[config.mk]
export PLATFORM = asap7
export DESIGN_NAME = dual_switch_debounce
export DESIGN_NICKNAME = d
export VERILOG_FILES = /design/src/rtl/debounce_pkg.sv /design/src/rtl/debounce_channel.sv /design/src/rtl/dual_switch_debounce.sv
export SDC_FILE = /design/constraint.sdc
export NUM_CORES = 1
export LEC_CHECK = 0
export BUFFER_PORTS_ARGS = -buffer_cell BUFx2_ASAP7_75t_R
export CAP_MARGIN = 20
export CORE_MARGIN = 1
export CORE_UTILIZATION = 30
export CORNER = TC
export DETAILED_ROUTE_END_ITERATION = 10
export MAX_ROUTING_LAYER = M5
export PLACE_DENSITY = 0.56
export SETUP_SLACK_MARGIN = 50.0
export SLEW_MARGIN = 20
export SYNTH_ARGS = -nofsm -noshare
export SYNTH_HDL_FRONTEND = slang
export SYNTH_HIERARCHICAL = 1
export SYNTH_MINIMUM_KEEP_SIZE = 0
export SYNTH_SLANG_ARGS = --single-unit
export TNS_END_PERCENT = 30
[constraint.sdc]
# times in ps, capacitances in fF
create_clock -name clk -period 280 [get_ports clk]
set_input_delay 56 -clock clk [delete_from_list [all_inputs] [get_ports clk]]
set_output_delay 56 -clock clk [all_outputs]
set_load 10 [all_outputs]
[src/rtl/debounce_pkg.sv]
// rtl/debounce_pkg.sv - shared state type and constants for the switch debouncer
package debounce_pkg;

   typedef enum logic [1:0] {
      S_LOW       = 2'd0,
      S_WAIT_HIGH = 2'd1,
      S_HIGH      = 2'd2,
      S_WAIT_LOW  = 2'd3
   } deb_state_t;

   localparam int DEFAULT_STABLE_CYCLES = 100000;
   localparam int SYNC_DEPTH            = 2;

endpackage

[src/rtl/debounce_channel.sv]
// rtl/debounce_channel.sv - one-bit synchronizer plus debounce FSM
// Edge pulse outputs rise/fall exist only when DEBOUNCE_EDGE_EN is defined.
module debounce_channel
   import debounce_pkg::*;
#(
   parameter int STABLE_CYCLES = DEFAULT_STABLE_CYCLES,
   parameter int CNT_W         = $clog2(STABLE_CYCLES)
) (
   input  logic clk,
   input  logic rst,
   input  logic raw,
   output logic clean
`ifdef DEBOUNCE_EDGE_EN
 , output logic rise
 , output logic fall
`endif
);

   localparam logic [CNT_W-1:0] LAST = CNT_W'(STABLE_CYCLES - 1);

   logic [SYNC_DEPTH-1:0] sync_q;
   logic                  sync;
   deb_state_t            state;
   logic [CNT_W-1:0]      cnt;

   always_ff @(posedge clk or posedge rst) begin
      if (rst) begin
         sync_q <= '0;
      end else begin
         sync_q <= {sync_q[SYNC_DEPTH-2:0], raw};
      end
   end

   assign sync = sync_q[SYNC_DEPTH-1];

   // Counter only runs in the WAIT states and is cleared on every exit,
   // so it tops out at STABLE_CYCLES-1 and cannot wrap.
   always_ff @(posedge clk or posedge rst) begin
      if (rst) begin
         state <= S_LOW;
         cnt   <= '0;
         clean <= 1'b0;
`ifdef DEBOUNCE_EDGE_EN
         rise  <= 1'b0;
         fall  <= 1'b0;
`endif
      end else begin
`ifdef DEBOUNCE_EDGE_EN
         rise <= 1'b0;
         fall <= 1'b0;
`endif
         case (state)
            S_LOW: begin
               if (sync) begin
                  state <= S_WAIT_HIGH;
                  cnt   <= '0;
               end
            end
            S_WAIT_HIGH: begin
               if (!sync) begin
                  state <= S_LOW;
                  cnt   <= '0;
               end else if (cnt == LAST) begin
                  state <= S_HIGH;
                  clean <= 1'b1;
                  cnt   <= '0;
`ifdef DEBOUNCE_EDGE_EN
                  rise  <= 1'b1;
`endif
               end else begin
                  cnt <= cnt + CNT_W'(1);
               end
            end
            S_HIGH: begin
               if (!sync) begin
                  state <= S_WAIT_LOW;
                  cnt   <= '0;
               end
            end
            S_WAIT_LOW: begin
               if (sync) begin
                  state <= S_HIGH;
                  cnt   <= '0;
               end else if (cnt == LAST) begin
                  state <= S_LOW;
                  clean <= 1'b0;
                  cnt   <= '0;
`ifdef DEBOUNCE_EDGE_EN
                  fall  <= 1'b1;
`endif
               end else begin
                  cnt <= cnt + CNT_W'(1);
               end
            end
            default: begin
               state <= S_LOW;
               cnt   <= '0;
            end
         endcase
      end
   end

endmodule

[src/rtl/dual_switch_debounce.sv]
// rtl/dual_switch_debounce.sv - two independent debounced switch channels
// Edge pulse ports a_rise/a_fall/b_rise/b_fall exist only with DEBOUNCE_EDGE_EN.
module dual_switch_debounce
   import debounce_pkg::*;
#(
   parameter int STABLE_CYCLES = DEFAULT_STABLE_CYCLES,
   parameter int CNT_W         = $clog2(STABLE_CYCLES)
) (
   input  logic clk,
   input  logic rst,
   input  logic a_raw,
   input  logic b_raw,
   output logic a_clean,
   output logic b_clean
`ifdef DEBOUNCE_EDGE_EN
 , output logic a_rise
 , output logic a_fall
 , output logic b_rise
 , output logic b_fall
`endif
);

   debounce_channel #(
      .STABLE_CYCLES (STABLE_CYCLES),
      .CNT_W         (CNT_W)
   ) u_chan_a (
      .clk   (clk),
      .rst   (rst),
      .raw   (a_raw),
      .clean (a_clean)
`ifdef DEBOUNCE_EDGE_EN
    , .rise  (a_rise)
    , .fall  (a_fall)
`endif
   );

   debounce_channel #(
      .STABLE_CYCLES (STABLE_CYCLES),
      .CNT_W         (CNT_W)
   ) u_chan_b (
      .clk   (clk),
      .rst   (rst),
      .raw   (b_raw),
      .clean (b_clean)
`ifdef DEBOUNCE_EDGE_EN
    , .rise  (b_rise)
    , .fall  (b_fall)
`endif
   );

endmodule

[asap7_excerpts/config.mk]
# Excerpt of asap7/config.mk
# A value set with ?= is a default, which the design's own settings replace.
export DONT_USE_CELLS          = *x1p*_ASAP7* *xp*_ASAP7*
export DONT_USE_CELLS          += SDF* ICG*
export IO_PLACER_H             ?= M4
export IO_PLACER_V             ?= M5
export MIN_ROUTING_LAYER       ?= M2
export MIN_CLK_ROUTING_LAYER   ?= M4
export MAX_ROUTING_LAYER       ?= M7
[asap7_excerpts/tech.lef]
# Excerpt of asap7/lef/asap7_tech_1x_201209.lef
LAYER M2
  TYPE ROUTING ;
  DIRECTION HORIZONTAL ;
  WIDTH 0.018 ;
  PITCH 0.045 0.036 ;
END M2
LAYER M3
  TYPE ROUTING ;
  DIRECTION VERTICAL ;
  PITCH 0.036 ;
  WIDTH 0.018 ;
END M3
LAYER M4
  TYPE ROUTING ;
  DIRECTION HORIZONTAL ;
  PITCH 0.048 ;
  WIDTH 0.024 ;
END M4
LAYER M5
  TYPE ROUTING ;
  DIRECTION VERTICAL ;
  PITCH 0.048 ;
  WIDTH 0.024 ;
END M5
LAYER M6
  TYPE ROUTING ;
  DIRECTION HORIZONTAL ;
  PITCH 0.064 ;
  WIDTH 0.032 ;
END M6
LAYER M7
  TYPE ROUTING ;
  DIRECTION VERTICAL ;
  PITCH 0.064 ;
  WIDTH 0.032 ;
  TYPE ROUTING ;
  DIRECTION VERTICAL ;
END M7
# Excerpt of asap7/lef/asap7sc7p5t_28_R_1x_220121a.lef
SITE asap7sc7p5t
  CLASS CORE ;
  SIZE 0.054 BY 0.270 ;
END asap7sc7p5t
[asap7_excerpts/setRC.tcl]
# Excerpt of asap7/setRC.tcl
# kohm/um and fF/um, for estimates until the routed wires are extracted.
set_layer_rc -layer M2 -resistance 4.62311E-02 -capacitance 1.84542E-01
set_layer_rc -layer M3 -resistance 3.63251E-02 -capacitance 1.53955E-01
set_layer_rc -layer M4 -resistance 2.03083E-02 -capacitance 1.89434E-01
set_layer_rc -layer M5 -resistance 1.93005E-02 -capacitance 1.71593E-01
set_layer_rc -layer M6 -resistance 1.18619E-02 -capacitance 1.76146E-01
set_layer_rc -layer M7 -resistance 1.25311E-02 -capacitance 1.47030E-01
set_wire_rc -signal -resistance 3.23151E-02 -capacitance 1.73323E-01
set_wire_rc -clock -resistance 5.13971E-02 -capacitance 1.44549E-01
[asap7_excerpts/cells.lib]
/* Parts of the Liberty data used for synthesis and timing (excerpt, values as in the source). It
   holds, for a selection of cell families, the type with the most total area after synthesis of the
   first run. Some cells of the worst setup path after synthesis of the first run are included. Some
   of that path's arcs have their delay table, with only the index points near the path's slews and
   loads. Where several tables fit an arc's edges, the slowest sets its delay; tables that set no
   delay on this path are left out. The other tables are samples, cut to their first index points.
   Units and nominal conditions, the same in each file, are given once. Everything else is left out.
   */
/* asap7/lib/NLDM/asap7sc7p5t_AO_RVT_TT_nldm_211120.lib.gz */
library (asap7sc7p5t_AO_RVT_TT_nldm_211120) {
  delay_model : table_lookup;
  capacitive_load_unit (1,ff);
  leakage_power_unit : "1pW";
  time_unit : "1ps";
  voltage_unit : "1V";
  nom_temperature : 25;
  nom_voltage : 0.7;
  operating_conditions (PVT_0P7V_25C) {
    process : 1;
    temperature : 25;
    voltage : 0.7;
  }
  cell (AO21x1_ASAP7_75t_R) {
    area : 0.08748;
    leakage_power () {
      value : 121.333;
    }
    pin (Y) {
      direction : output;
      function : "(A1 * A2) + (B)";
      max_capacitance : 46.08;
    }
    pin (A1) {
      direction : input;
      capacitance : 0.556025;
      rise_capacitance : 0.556025;
      fall_capacitance : 0.547479;
    }
    pin (A2) {
      direction : input;
      capacitance : 0.57002;
      rise_capacitance : 0.57002;
      fall_capacitance : 0.56961;
    }
    pin (B) {
      direction : input;
      capacitance : 0.570737;
      rise_capacitance : 0.56451;
      fall_capacitance : 0.570737;
    }
  }
}
/* asap7/lib/NLDM/asap7sc7p5t_INVBUF_RVT_TT_nldm_220122.lib.gz */
library (asap7sc7p5t_INVBUF_RVT_TT_nldm_211120) {
  lu_table_template (delay_template_7x7_x1) {
    variable_1 : input_net_transition;
    variable_2 : total_output_net_capacitance;
  }
  cell (BUFx2_ASAP7_75t_R) {
    area : 0.0729;
    pin (Y) {
      direction : output;
      function : "A";
      max_capacitance : 92.16;
      timing () {
        related_pin : "A";
        timing_sense : positive_unate;
        timing_type : combinational;
        cell_fall (delay_template_7x7_x1) {
          index_1 ("5, 10, 20");
          index_2 ("2.88, 5.76, 11.52");
          values ( \
            "21.5177, 26.7805, 36.4587", \
            "23.2247, 28.4881, 38.1668", \
            "26.8191, 32.0155, 41.7962" \
          );
        }
      }
    }
    pin (A) {
      direction : input;
      capacitance : 0.534279;
      rise_capacitance : 0.534279;
      fall_capacitance : 0.53423;
    }
  }
  cell (INVx1_ASAP7_75t_R) {
    area : 0.04374;
    leakage_power () {
      value : 51.1588;
    }
    pin (Y) {
      direction : output;
      function : "!A";
      max_capacitance : 46.08;
    }
    pin (A) {
      direction : input;
      capacitance : 0.619928;
      rise_capacitance : 0.619928;
      fall_capacitance : 0.619647;
    }
  }
}
/* asap7/lib/NLDM/asap7sc7p5t_OA_RVT_TT_nldm_211120.lib.gz */
library (asap7sc7p5t_OA_RVT_TT_nldm_211120) {
  lu_table_template (delay_template_7x7_x1) {
    variable_1 : input_net_transition;
    variable_2 : total_output_net_capacitance;
  }
  cell (OA21x2_ASAP7_75t_R) {
    area : 0.10206;
    pin (Y) {
      direction : output;
      function : "(A1 * B) + (A2 * B)";
      max_capacitance : 92.16;
      timing () {
        related_pin : "B";
        timing_sense : positive_unate;
        timing_type : combinational;
        when : "(A1 * !A2)";
        cell_rise (delay_template_7x7_x1) {
          index_1 ("5, 10, 20");
          index_2 ("1.44, 2.88, 5.76");
          values ( \
            "21.7928, 25.4705, 31.8497", \
            "22.9436, 26.6196, 33.0126", \
            "25.2324, 28.9025, 35.2839" \
          );
        }
      }
    }
    pin (A1) {
      direction : input;
      capacitance : 0.554684;
      rise_capacitance : 0.547145;
      fall_capacitance : 0.554684;
    }
    pin (A2) {
      direction : input;
      capacitance : 0.584891;
      rise_capacitance : 0.583924;
      fall_capacitance : 0.584891;
    }
    pin (B) {
      direction : input;
      capacitance : 0.572654;
      rise_capacitance : 0.572654;
      fall_capacitance : 0.565111;
    }
  }
  cell (OAI21x1_ASAP7_75t_R) {
    area : 0.11664;
    leakage_power () {
      value : 140.085;
    }
    pin (Y) {
      direction : output;
      function : "(!A1 * !A2) + (!B)";
      max_capacitance : 46.08;
    }
    pin (A1) {
      direction : input;
      capacitance : 1.1124;
      rise_capacitance : 1.1124;
      fall_capacitance : 1.09705;
    }
    pin (A2) {
      direction : input;
      capacitance : 0.952497;
      rise_capacitance : 0.952497;
      fall_capacitance : 0.952422;
    }
    pin (B) {
      direction : input;
      capacitance : 1.25069;
      rise_capacitance : 1.24855;
      fall_capacitance : 1.25069;
    }
  }
}
/* asap7/lib/NLDM/asap7sc7p5t_SEQ_RVT_TT_nldm_220123.lib */
library (asap7sc7p5t_SEQ_RVT_TT_nldm_220123) {
  lu_table_template (delay_template_7x7) {
    variable_1 : input_net_transition;
    variable_2 : total_output_net_capacitance;
  }
  power_lut_template (passive_power_template_7x1) {
    variable_1 : input_transition_time;
  }
  cell (DFFASRHQNx1_ASAP7_75t_R) {
    area : 0.37908;
    leakage_power () {
      value : 288.555;
    }
    pin (QN) {
      direction : output;
      function : "IQN";
      max_capacitance : 46.08;
      timing () {
        related_pin : "CLK";
        timing_sense : non_unate;
        timing_type : rising_edge;
        cell_fall (delay_template_7x7) {
          index_1 ("5, 10");
          index_2 ("2.88, 5.76");
          values ( \
            "67.2161, 80.6453", \
            "68.9454, 82.3745" \
          );
        }
      }
    }
    pin (CLK) {
      direction : input;
      capacitance : 0.462899;
      rise_capacitance : 0.462899;
      fall_capacitance : 0.461096;
      internal_power () {
        when : "(!D * !RESETN * !SETN * !QN)";
        rise_power (passive_power_template_7x1) {
          index_1 ("5, 10");
          values ( \
            "0.267014, 0.264108" \
          );
        }
      }
    }
    pin (D) {
      direction : input;
      capacitance : 0.561679;
      rise_capacitance : 0.561679;
      fall_capacitance : 0.558755;
    }
    pin (RESETN) {
      direction : input;
      capacitance : 0.73979;
      rise_capacitance : 0.73979;
      fall_capacitance : 0.737324;
    }
    pin (SETN) {
      direction : input;
      capacitance : 1.07945;
      rise_capacitance : 1.07724;
      fall_capacitance : 1.07945;
    }
    ff (IQN,IQNN) {
      clear : "!SETN";
      clocked_on : "CLK";
      next_state : "!D";
      preset : "!RESETN";
    }
  }
}
/* asap7/lib/NLDM/asap7sc7p5t_SIMPLE_RVT_TT_nldm_211120.lib.gz */
library (asap7sc7p5t_SIMPLE_RVT_TT_nldm_211120) {
  lu_table_template (delay_template_7x7_x1) {
    variable_1 : input_net_transition;
    variable_2 : total_output_net_capacitance;
  }
  cell (OR3x1_ASAP7_75t_R) {
    area : 0.08748;
    leakage_power () {
      value : 98.7865;
    }
    pin (Y) {
      direction : output;
      function : "(A) + (B) + (C)";
      max_capacitance : 46.08;
      timing () {
        related_pin : "A";
        timing_sense : positive_unate;
        timing_type : combinational;
        cell_fall (delay_template_7x7_x1) {
          index_1 ("5, 10, 20, 40");
          index_2 ("0.72, 1.44");
          values ( \
            "25.7458, 29.3404", \
            "26.7856, 30.3813", \
            "29.6559, 33.2429", \
            "35.1281, 38.7962" \
          );
        }
      }
    }
    pin (A) {
      direction : input;
      capacitance : 0.591509;
      rise_capacitance : 0.591509;
      fall_capacitance : 0.589412;
    }
    pin (B) {
      direction : input;
      capacitance : 0.553062;
      rise_capacitance : 0.541743;
      fall_capacitance : 0.553062;
    }
    pin (C) {
      direction : input;
      capacitance : 0.553348;
      rise_capacitance : 0.540973;
      fall_capacitance : 0.553348;
    }
  }
  cell (OR4x1_ASAP7_75t_R) {
    area : 0.10206;
    pin (Y) {
      direction : output;
      function : "(A) + (B) + (C) + (D)";
      max_capacitance : 46.08;
      timing () {
        related_pin : "C";
        timing_sense : positive_unate;
        timing_type : combinational;
        cell_fall (delay_template_7x7_x1) {
          index_1 ("20, 40");
          index_2 ("0.72, 1.44");
          values ( \
            "39.0437, 43.1296", \
            "42.902, 46.9748" \
          );
        }
      }
    }
    pin (A) {
      direction : input;
      capacitance : 0.596175;
      rise_capacitance : 0.596175;
      fall_capacitance : 0.592498;
    }
    pin (B) {
      direction : input;
      capacitance : 0.551855;
      rise_capacitance : 0.541074;
      fall_capacitance : 0.551855;
    }
    pin (C) {
      direction : input;
      capacitance : 0.547777;
      rise_capacitance : 0.537029;
      fall_capacitance : 0.547777;
    }
    pin (D) {
      direction : input;
      capacitance : 0.567232;
      rise_capacitance : 0.554792;
      fall_capacitance : 0.567232;
    }
  }
  cell (OR5x1_ASAP7_75t_R) {
    area : 0.11664;
    pin (Y) {
      direction : output;
      function : "(A) + (B) + (C) + (D) + (E)";
      max_capacitance : 46.08;
      timing () {
        related_pin : "D";
        timing_sense : positive_unate;
        timing_type : combinational;
        cell_fall (delay_template_7x7_x1) {
          index_1 ("20, 40, 80");
          index_2 ("0.72, 1.44");
          values ( \
            "47.8468, 52.3726", \
            "51.3961, 55.9351", \
            "56.8545, 61.5112" \
          );
        }
      }
    }
    pin (A) {
      direction : input;
      capacitance : 0.516661;
      rise_capacitance : 0.516661;
      fall_capacitance : 0.515297;
    }
    pin (B) {
      direction : input;
      capacitance : 0.469667;
      rise_capacitance : 0.458156;
      fall_capacitance : 0.469667;
    }
    pin (C) {
      direction : input;
      capacitance : 0.468006;
      rise_capacitance : 0.456165;
      fall_capacitance : 0.468006;
    }
    pin (D) {
      direction : input;
      capacitance : 0.468636;
      rise_capacitance : 0.457041;
      fall_capacitance : 0.468636;
    }
    pin (E) {
      direction : input;
      capacitance : 0.505944;
      rise_capacitance : 0.493509;
      fall_capacitance : 0.505944;
    }
  }
  cell (XOR2x2_ASAP7_75t_R) {
    area : 0.16038;
    pin (Y) {
      direction : output;
      function : "(A * !B) + (!A * B)";
      max_capacitance : 92.16;
      timing () {
        related_pin : "B";
        timing_sense : negative_unate;
        timing_type : combinational;
        when : "A";
        cell_rise (delay_template_7x7_x1) {
          index_1 ("10, 20");
          index_2 ("1.44, 2.88");
          values ( \
            "34.2749, 38.0655", \
            "37.7394, 41.5295" \
          );
        }
      }
    }
    pin (A) {
      direction : input;
      capacitance : 0.920837;
      rise_capacitance : 0.839147;
      fall_capacitance : 0.920837;
    }
    pin (B) {
      direction : input;
      capacitance : 0.972031;
      rise_capacitance : 0.972031;
      fall_capacitance : 0.964337;
    }
  }
}
After elaboration in Yosys (flattened, before gate mapping)
Cells that the tools add are included.
{ "totals": {"reg_bits": 44, "inputBits": 4, "output_inout_bits": 2, "word_cells": 80} }
{ "op_classes": {"add_sub_neg": 2, "n_eq_ne": 24, "muxes": 36, "reduce_logical": 10} }
{ "ops": {"columns": ["operator", "n"], "rows": [
  ["two-way mux 17 bit", 10],
  ["one-hot mux 17 bit (4 select lines)", 2],
  ["adder 17 x 1 -> 17 bit (second input constant)", 2],
  ["== test 17 bit (second input constant)", 2],
  ["two-way mux 2 bit", 12],
  ["!= test 2 x 1 -> 1 bit (second input constant)", 8],
  ["one-hot mux 2 bit (4 select lines)", 2],
  ["AND reduction 5 bit", 2],
  ["== test 2 bit (second input constant)", 4],
  ["two-way mux 1 bit", 8],
  ["!= test 2 bit (second input constant)", 4],
  ["AND reduction 4 bit", 2],
  ["!= test 3 x 1 -> 1 bit (second input constant)", 2],
  ["!= test 3 bit (second input constant)", 2],
  ["== test 2 x 1 -> 1 bit (second input constant)", 2],
  ["logical NOT 2 bit", 2],
  ["one-hot mux 1 bit (2 select lines)", 2],
  ["AND reduction 2 bit", 2],
  ["nonzero test 2 bit", 2]
]} }

Longest topological paths before layout
Gate-level depths: netlist of the first run.
{ "depth": {"depth_word": 4, "ltp_mapped": 7, "depth_no_buf": 5} }

Modules after synthesis
The synthesis of the first run kept the hierarchy.
{ "modules_own_cells": {"columns": ["mod", "instances", "cells_each", "area_each_um2", "seq_area_each_um2"], "rows": [
  ["debounce_channel", 2, 130, 17.948, 8.340]
]} }

Worst setup path before layout of the first run
OpenSTA, ideal clock, no wires.
{ "synth_path": {"kind": "register to register", "startpoint": "register u_chan_a.cnt[0]", "endpoint": "register u_chan_a.cnt[16]", "setup_ps": 18.8, "arrival_time_ps": 300.8, "required_ps": 261.2, "path_slack_ps": -39.6, "path_stages_with_launch": 8, "n_path_buf": 2, "synth_period_minus_slack_ps": 319.6, "cell_sequence": "DFFASRHQNx1 -> OR5x1 -> BUFx3 -> OR3x1 -> BUFx2 -> OR4x1 -> XOR2x2 -> OA21x2"} }
{ "synth_between": {"elab_chain_len": 4, "elab_cells_between_ends": 6, "cone_classes": "1 x add/sub; 1 x eq/ne; 4 x mux"} }
{ "synth_rtl": {"columns": ["element", "line", "rtl"], "rows": [
  ["start, declared", "debounce_channel.sv:24", "logic [CNT_W-1:0] cnt;"],
  ["start signal, assigned", "debounce_channel.sv:71", "cnt <= cnt + CNT_W'(1);"],
  ["start signal, assigned", "debounce_channel.sv:92", "cnt <= cnt + CNT_W'(1);"],
  ["adder 17 x 1 -> 17 bit / == test 17 bit (equally long branches)", null, null],
  ["two-way mux 17 bit (*)", "debounce_channel.sv:63, debounce_channel.sv:84", null],
  ["two-way mux 17 bit (on tied branches)", "debounce_channel.sv:81, debounce_channel.sv:60", null],
  ["one-hot mux 17 bit (4 select lines) (*)", "debounce_channel.sv:52", "case (state)"]
]} }
Every way passes the cells marked *; elsewhere a longest branch is shown, timed or not.
A chain may end at the register's enable or synchronous reset.

Worst setup path after layout of the first run
{ "layout_path": {"startpoint": "register u_chan_a.cnt[1]", "endpoint": "register u_chan_a.cnt[8]"} }
The elaborated chain is that of the path after synthesis.

The excerpt's cells in the synthesized netlist of the first run
{ "synth_cells_by_type": {"columns": ["lib_cell", "n", "total_area_um2"], "rows": [
  ["DFFASRHQNx1", 44, 16.680],
  ["AO21x1", 32, 2.799],
  ["OAI21x1", 20, 2.333],
  ["OA21x2", 20, 2.041],
  ["INVx1", 38, 1.662],
  ["OR3x1", 16, 1.400],
  ["OR4x1", 10, 1.021],
  ["OR5x1", 6, 0.700],
  ["BUFx2", 6, 0.437],
  ["XOR2x2", 2, 0.321],
  ["types not in the excerpt (15)", 66, 6.503],
  ["all cells", 260, 35.896]
]} }

Cell delays on the worst setup path before layout of the first run
OpenSTA, ideal clock, no wires.
{ "synth_path_start": {"kind": "register to register", "launch_clock_arrival_ps": 0.0} }
{ "synth_path_arcs": {"columns": ["lib_cell", "arc", "edges", "input_slew_ps", "load_fF", "arc_delay_ps"], "rows": [
  ["DFFASRHQNx1", "CLK -> QN", "rise -> fall", 0.0, 4.29, 72.0],
  ["OR5x1", "D -> Y", "fall -> fall", 47.1, 0.63, 51.8],
  ["BUFx3", "A -> Y", "fall -> fall", 15.6, 4.40, 24.6],
  ["OR3x1", "A -> Y", "fall -> fall", 14.6, 0.53, 27.2],
  ["BUFx2", "A -> Y", "fall -> fall", 10.7, 6.09, 29.3],
  ["OR4x1", "C -> Y", "fall -> fall", 24.7, 0.96, 41.3],
  ["XOR2x2", "B -> Y", "fall -> rise", 16.0, 0.57, 34.1],
  ["OA21x2", "B -> Y", "rise -> rise", 9.1, 0.56, 20.5]
]} }
{ "synth_capture": {"arrival_time_ps": 300.8, "required_ps": 261.2, "path_slack_ps": -39.6} }

==> out/qor.txt, run 1 <==
status -> finished, final reports clean
Async SR Flop Fraction -> 1.00
Via density -> 6.03
Final Net Count -> 343
Critical Path AT -> 334 ps
Critical Path RT -> 335 ps
Ant. Diodes -> 0
first-pass iteration count of the detailed router -> 3
post-layout worst setup margin -> 0.258 ps
Area Overhead vs Synth -> 21.2%
Slew Limit Fails -> 0
Distinct cells, synth -> 25
total I/O pin count -> 6
post-DR wirelength/cell -> 1.51 um
Leakage -> 33.2 nW
Clock Pin Slew Worst Setup and Hold Paths -> 23 ps
TritonCTS Buffers -> 5
mapped cell area -> 35.9 um2
number of routed nets with antenna violations -> 0
power density cells -> 5490 nW/um2
M3 wire length -> 299 um
crit path capture type -> register
Die ar. -> 167 um2
CTS HTree Levels -> 2
relative slew slack -> 0.406
GPL Wtd Cong -> 0.581
max-cap violations -> 0
Hold WC Path Type -> in2reg
wl on M2 -> 285 um
flops & latches, synth -> 44
core area -> 118 um2
Critical Path Start Type -> register
row count -> 40
most frequent cells in the layout -> DFFASRHQNx1, TIEHIx1, INVx1, AO21x1, BUFx3
fmax -> 3570 MHz
Clock Sink Count -> 44
RSZ-0062 raised after global routing -> true
TritonCTS clock tree -> built
minimum clock period -> 280 ps
Multi-input gate area -> 16.6 um2
Hold Fails Final Rpt -> 0
I/O Buffers -> 5
wire length on M4 -> 32 um
final setup vio count -> 0
Layout fillers -> 610
All-Layer GR Usage -> 0.0647
final period utilization -> 0.999
Initial DRC Count -> 28
Chip Height -> 12.9 um
vias in the first global route -> 2336
Die Wd -> 12.9 um
synthesized area per cell -> 0.138 um2
register area -> 16.7 um2
post-synthesis sequential area ratio -> 0.465
Hold Slack -> 15.6 ps
largest net degree at the start of global routing -> 23
VDD IR-drop max -> 3.41 mV
CTS Buffer Depth -> 2
dpl hpwl -> 455 um
Place WS -> 0.396 ps
setup TNS -> 0 ps
Worst Skew -> 3.42 ps
via count -> 2514
Least-Margin Pin Slew -> 190 ps
Ys Warns -> 34
Post-Route WL -> 629 um
clock root cell -> BUFx4
fraction of layout cells with a size suffix above 1 -> 0.255
# DRC -> 0
critical path type -> reg2reg
first-pass GRT wire length -> 1.09 mm
GRT overflow -> 0
Clock Latency Late Sink -> 57 ps
Mapped Cells -> 260
Initial Util -> 0.305
crit-path max FO -> 13
Post-synth top flop -> DFFASRHQNx1
[critical path, cell delays in order (launching register included)]
cell and delay, ps:
DFFASRHQNx1 63, OR5x1 58, OR5x1 57, OA21x2 44, AO21x1 32, OA21x2 24
[Yosys cell counts, types with 10 or more instances]
library cell  count  area share
NAND2x1          10       0.024
OA21x2           20       0.057
AND3x1           12       0.029
AO21x1           32       0.078
DFFASRHQNx1      44        0.46
OR3x1            16       0.039
NOR2x1           10       0.024
OR4x1            10       0.028
INVx1            38       0.046
OAI21x1          20       0.065
[flip-flops by register name (all words and copies together), names as in the netlist]
register / count
u_chan_b/state: 2
u_chan_a/sync_q: 2
u_chan_a/state: 2
u_chan_b/sync_q: 2
u_chan_b/clean: 1
u_chan_b/cnt: 17
u_chan_a/clean: 1
u_chan_a/cnt: 17
[worst paths after layout]
path | slack [ps] | to | cells after the start | from
worst max-delay path | 0.3 | u_chan_a/cnt[8] | 5 | u_chan_a/cnt[1]
worst min register to register | 49 | u_chan_a/sync_q[1] | 1 | u_chan_a/sync_q[0]
worst max register to register | 0.3 | u_chan_a/cnt[8] | 5 | u_chan_a/cnt[1]
worst min-delay path | 16 | u_chan_a/sync_q[0] | 2 | a_raw
max in group asynchronous | 202 | u_chan_a/cnt[4] | 2 | rst
min in group asynchronous | 44 | u_chan_b/sync_q[0] | 2 | rst
[timing repair]
| action | 4_1_cts | 5_1_grt |
|---|---|---|
| setup endpoints to repair | 38 | 39 |
| setup buffers | 2 | 0 |
| pin swaps | 44 | 25 |
| endpoints found under the hold margin | 2 | 0 |
| hold buffers | 2 | 0 |
| resized for setup | 8 | 1 |
[cell families after synthesis]
logic type	count (synthesis)	synth area share
XOR/XNOR	4	0.0179
buffers and inverters	48	0.0715
flip-flops	44	0.465
AO/OA/AOI/OAI	80	0.229
AND/OR/NAND/NOR	82	0.214
other	2	0.00244
[layer usage]
metal,global-route usage,vias to the layer above,part of all wire
M7,-,-,0
M6,-,0,0
M5,0.0148,0,0.017
M4,0.0101,7,0.051
M3,0.0948,74,0.48
M2,0.124,1425,0.45
M1,-,1008,-
[report_power, final]
group	internal, mW	total, mW	switching (mW)
sequential	0.111	0.113	0.00207
combinational	0.0146	0.0384	0.0238
clock	0.0327	0.0875	0.0548
total	0.158	0.239	0.0807
[metrics by stage]
stage	power [mW]	cell area, um2	cells	utilization
6_report	0.239	43.5	417	0.369
5_1_grt	0.250	43.5	417	0.369
4_1_cts	0.243	43.5	417	0.369
3_3_place_gp	0.154	42.5	408	0.361
2_1_floorplan	0.146	37.8	302	-
3_5_place_dp	0.154	42.5	408	0.361
[final cells by class]
| type | count | area share |
|---|---|---|
| Multi-Input combinational cell | 166 | 0.381 |
| Tie cell | 44 | 0.0443 |
| Timing Repair Buffer | 40 | 0.0868 |
| Tap cell | 80 | 0.0536 |
| Inverter | 38 | 0.0386 |
| Sequential cell | 44 | 0.384 |
| Clock buffer | 5 | 0.0117 |
No activity file was read; power rests on OpenSTA's default activity.
==> inputs of run 2 (changes only) <==
--- a/config.mk
+++ b/config.mk
@@ -8,11 +8,11 @@
 export BUFFER_PORTS_ARGS = -buffer_cell BUFx2_ASAP7_75t_R
 export CAP_MARGIN = 20
 export CORE_MARGIN = 1
-export CORE_UTILIZATION = 30
+export CORE_UTILIZATION = 32
 export CORNER = TC
 export DETAILED_ROUTE_END_ITERATION = 10
 export MAX_ROUTING_LAYER = M5
-export PLACE_DENSITY = 0.56
+export PLACE_DENSITY = 0.58
 export SETUP_SLACK_MARGIN = 50.0
 export SLEW_MARGIN = 20
 export SYNTH_ARGS = -nofsm -noshare
==> out/qor.txt, run 2 (synthesis gave the netlist of run 1 again) <==
status -> finished, violations left
failing checks -> setup timing
Layout fillers -> 548
total I/O pin count -> 6
crit path capture type -> register
All-Layer GR Usage -> 0.0672
Hold WC Path Type -> in2reg
max-cap violations -> 0
largest net degree at the start of global routing -> 23
Worst Skew -> 6.17 ps
Slew Limit Fails -> 0
Top cell by count, worst path -> OR5x1
first-pass GRT wire length -> 1.08 mm
critical path type -> reg2reg
VDD IR-drop max -> 2.76 mV
final setup vio count -> 14
number of routed nets with antenna violations -> 0
Final Net Count -> 349
Leakage -> 34.3 nW
total power -> 233 uW
Initial DRC Count -> 80
slowest stage delay, CP -> 68 ps
Area Overhead vs Synth -> 23.2%
crit-path max FO -> 5
core area -> 108 um2
crit-path cells -> OR5x1 -> OR5x1 -> OR3x2 -> NAND2x1 -> OA21x2
TritonCTS Buffers -> 5
GRT overflow -> 0
Clock Latency Late Sink -> 58 ps
Cells after DPL -> 407
minimum clock period -> 290 ps
via count -> 2599
Least-Margin Pin Slew -> 193 ps
fraction of layout cells with a size suffix above 1 -> 0.284
RSZ-0062 raised after global routing -> true
CTS HTree Levels -> 2
I/O Buffers -> 5
Largest regs -> u_chan_a/cnt: 17 flops, u_chan_b/cnt: 17 flops
wl on M2 -> 288 um
most frequent cells in the layout -> DFFASRHQNx1, TIEHIx1, INVx1, BUFx3, AO21x1
TritonCTS clock tree -> built
Layout Utilization -> 0.409
post-route cell area -> 44.2 um2
Hold Fails Final Rpt -> 0
Hold Slack -> 10.0 ps
Post-Route WL -> 644 um
Critical Path RT -> 324 ps
Via density -> 6.17
fin cells -> 421
# DRC -> 0
post-layout worst setup margin -> -10.2 ps
CTS Buffer Depth -> 2
wire length on M4 -> 45 um
setup TNS -> -65.8 ps
DP Area -> 42.5 um2
relative slew slack -> 0.397
GPL Wtd Cong -> 0.572
Die ar. -> 159 um2
clock root cell -> BUFx2
Critical Path Start Type -> register
Place WS -> -17.9 ps
dpl hpwl -> 466 um
Die Wd -> 12.6 um
Crit-path slowest cell -> DFFASRHQNx1
Critical Path AT -> 335 ps
first-pass iteration count of the detailed router -> 4
fmax -> 3450 MHz
Ant. Diodes -> 0
Initial Util -> 0.332
final period utilization -> 1.04
Chip Height -> 12.6 um
vias in the first global route -> 2354
row count -> 38
M3 wire length -> 299 um
Clock Pin Slew Worst Setup and Hold Paths -> 39 ps
max layer used -> M5
power density cells -> 5270 nW/um2
Clock Sink Count -> 44
post-DR wirelength/cell -> 1.53 um
-- run 2: cell types whose count changed in the layout (fill, tap and decap cells not counted), sizes merged --
cell and delta:
BUF +5, OA21 +1, INV +2
-- run 2: report_power, final --
group / switching, mW / internal (mW) / total, mW / leakage, nW
sequential: 0.00192 / 0.110 / 0.112 / 6.45
combinational: 0.0245 / 0.0158 / 0.0404 / 27.4
clock: 0.0595 / 0.0213 / 0.0808 / 0.495
-- run 2: timing repair --
| item | 4_1_cts | 5_1_grt |
|---|---|---|
| resized for setup | 10 | 7 |
| hold buffers | 2 | 0 |
| setup buffers | 2 | 1 |
| cloned | 1 | 1 |
| endpoints found under the hold margin | 2 | 0 |
| setup endpoints to repair | 38 | 38 |
| pin swaps | 30 | 24 |
-- run 2: worst paths after layout --
check,slack (ps),cells after the start,end,start
min,10,2,u_chan_b/sync_q[0],b_raw
max in group asynchronous,199,2,u_chan_a/cnt[14],rst
max,-10,5,u_chan_a/state[1],u_chan_a/cnt[2]
min reg2reg,41,1,u_chan_a/sync_q[1],u_chan_a/sync_q[0]
min in group asynchronous,41,2,u_chan_a/cnt[1],rst
max reg2reg,-10,5,u_chan_a/state[1],u_chan_a/cnt[2]
-- run 2: routing by layer --
metal / track usage / vias to the layer above
M7: - / -
M6: - / 0
M5: 0.0145 / 0
M4: 0.0143 / 11
M3: 0.0944 / 99
M2: 0.130 / 1466
M1: - / 1023
-- run 2: critical path: cells and delay by family (launching register included) --
kind             cells  cell delay (ps)
AO/OA/AOI/OAI        1               22
flip-flops           1               68
AND/OR/NAND/NOR      4              187
-- run 2: area by class of cell --
type	instances	area (um2)	area share
tie cells	44	1.92	0.0435
multi-input cells	167	16.9	0.382
well taps	76	2.22	0.0501
clock inverters	2	0.146	0.00330
clock buffers	5	0.365	0.00825
inverters	38	1.72	0.0389
flip-flops and latches	44	16.7	0.377
repair buffers	45	4.27	0.0966
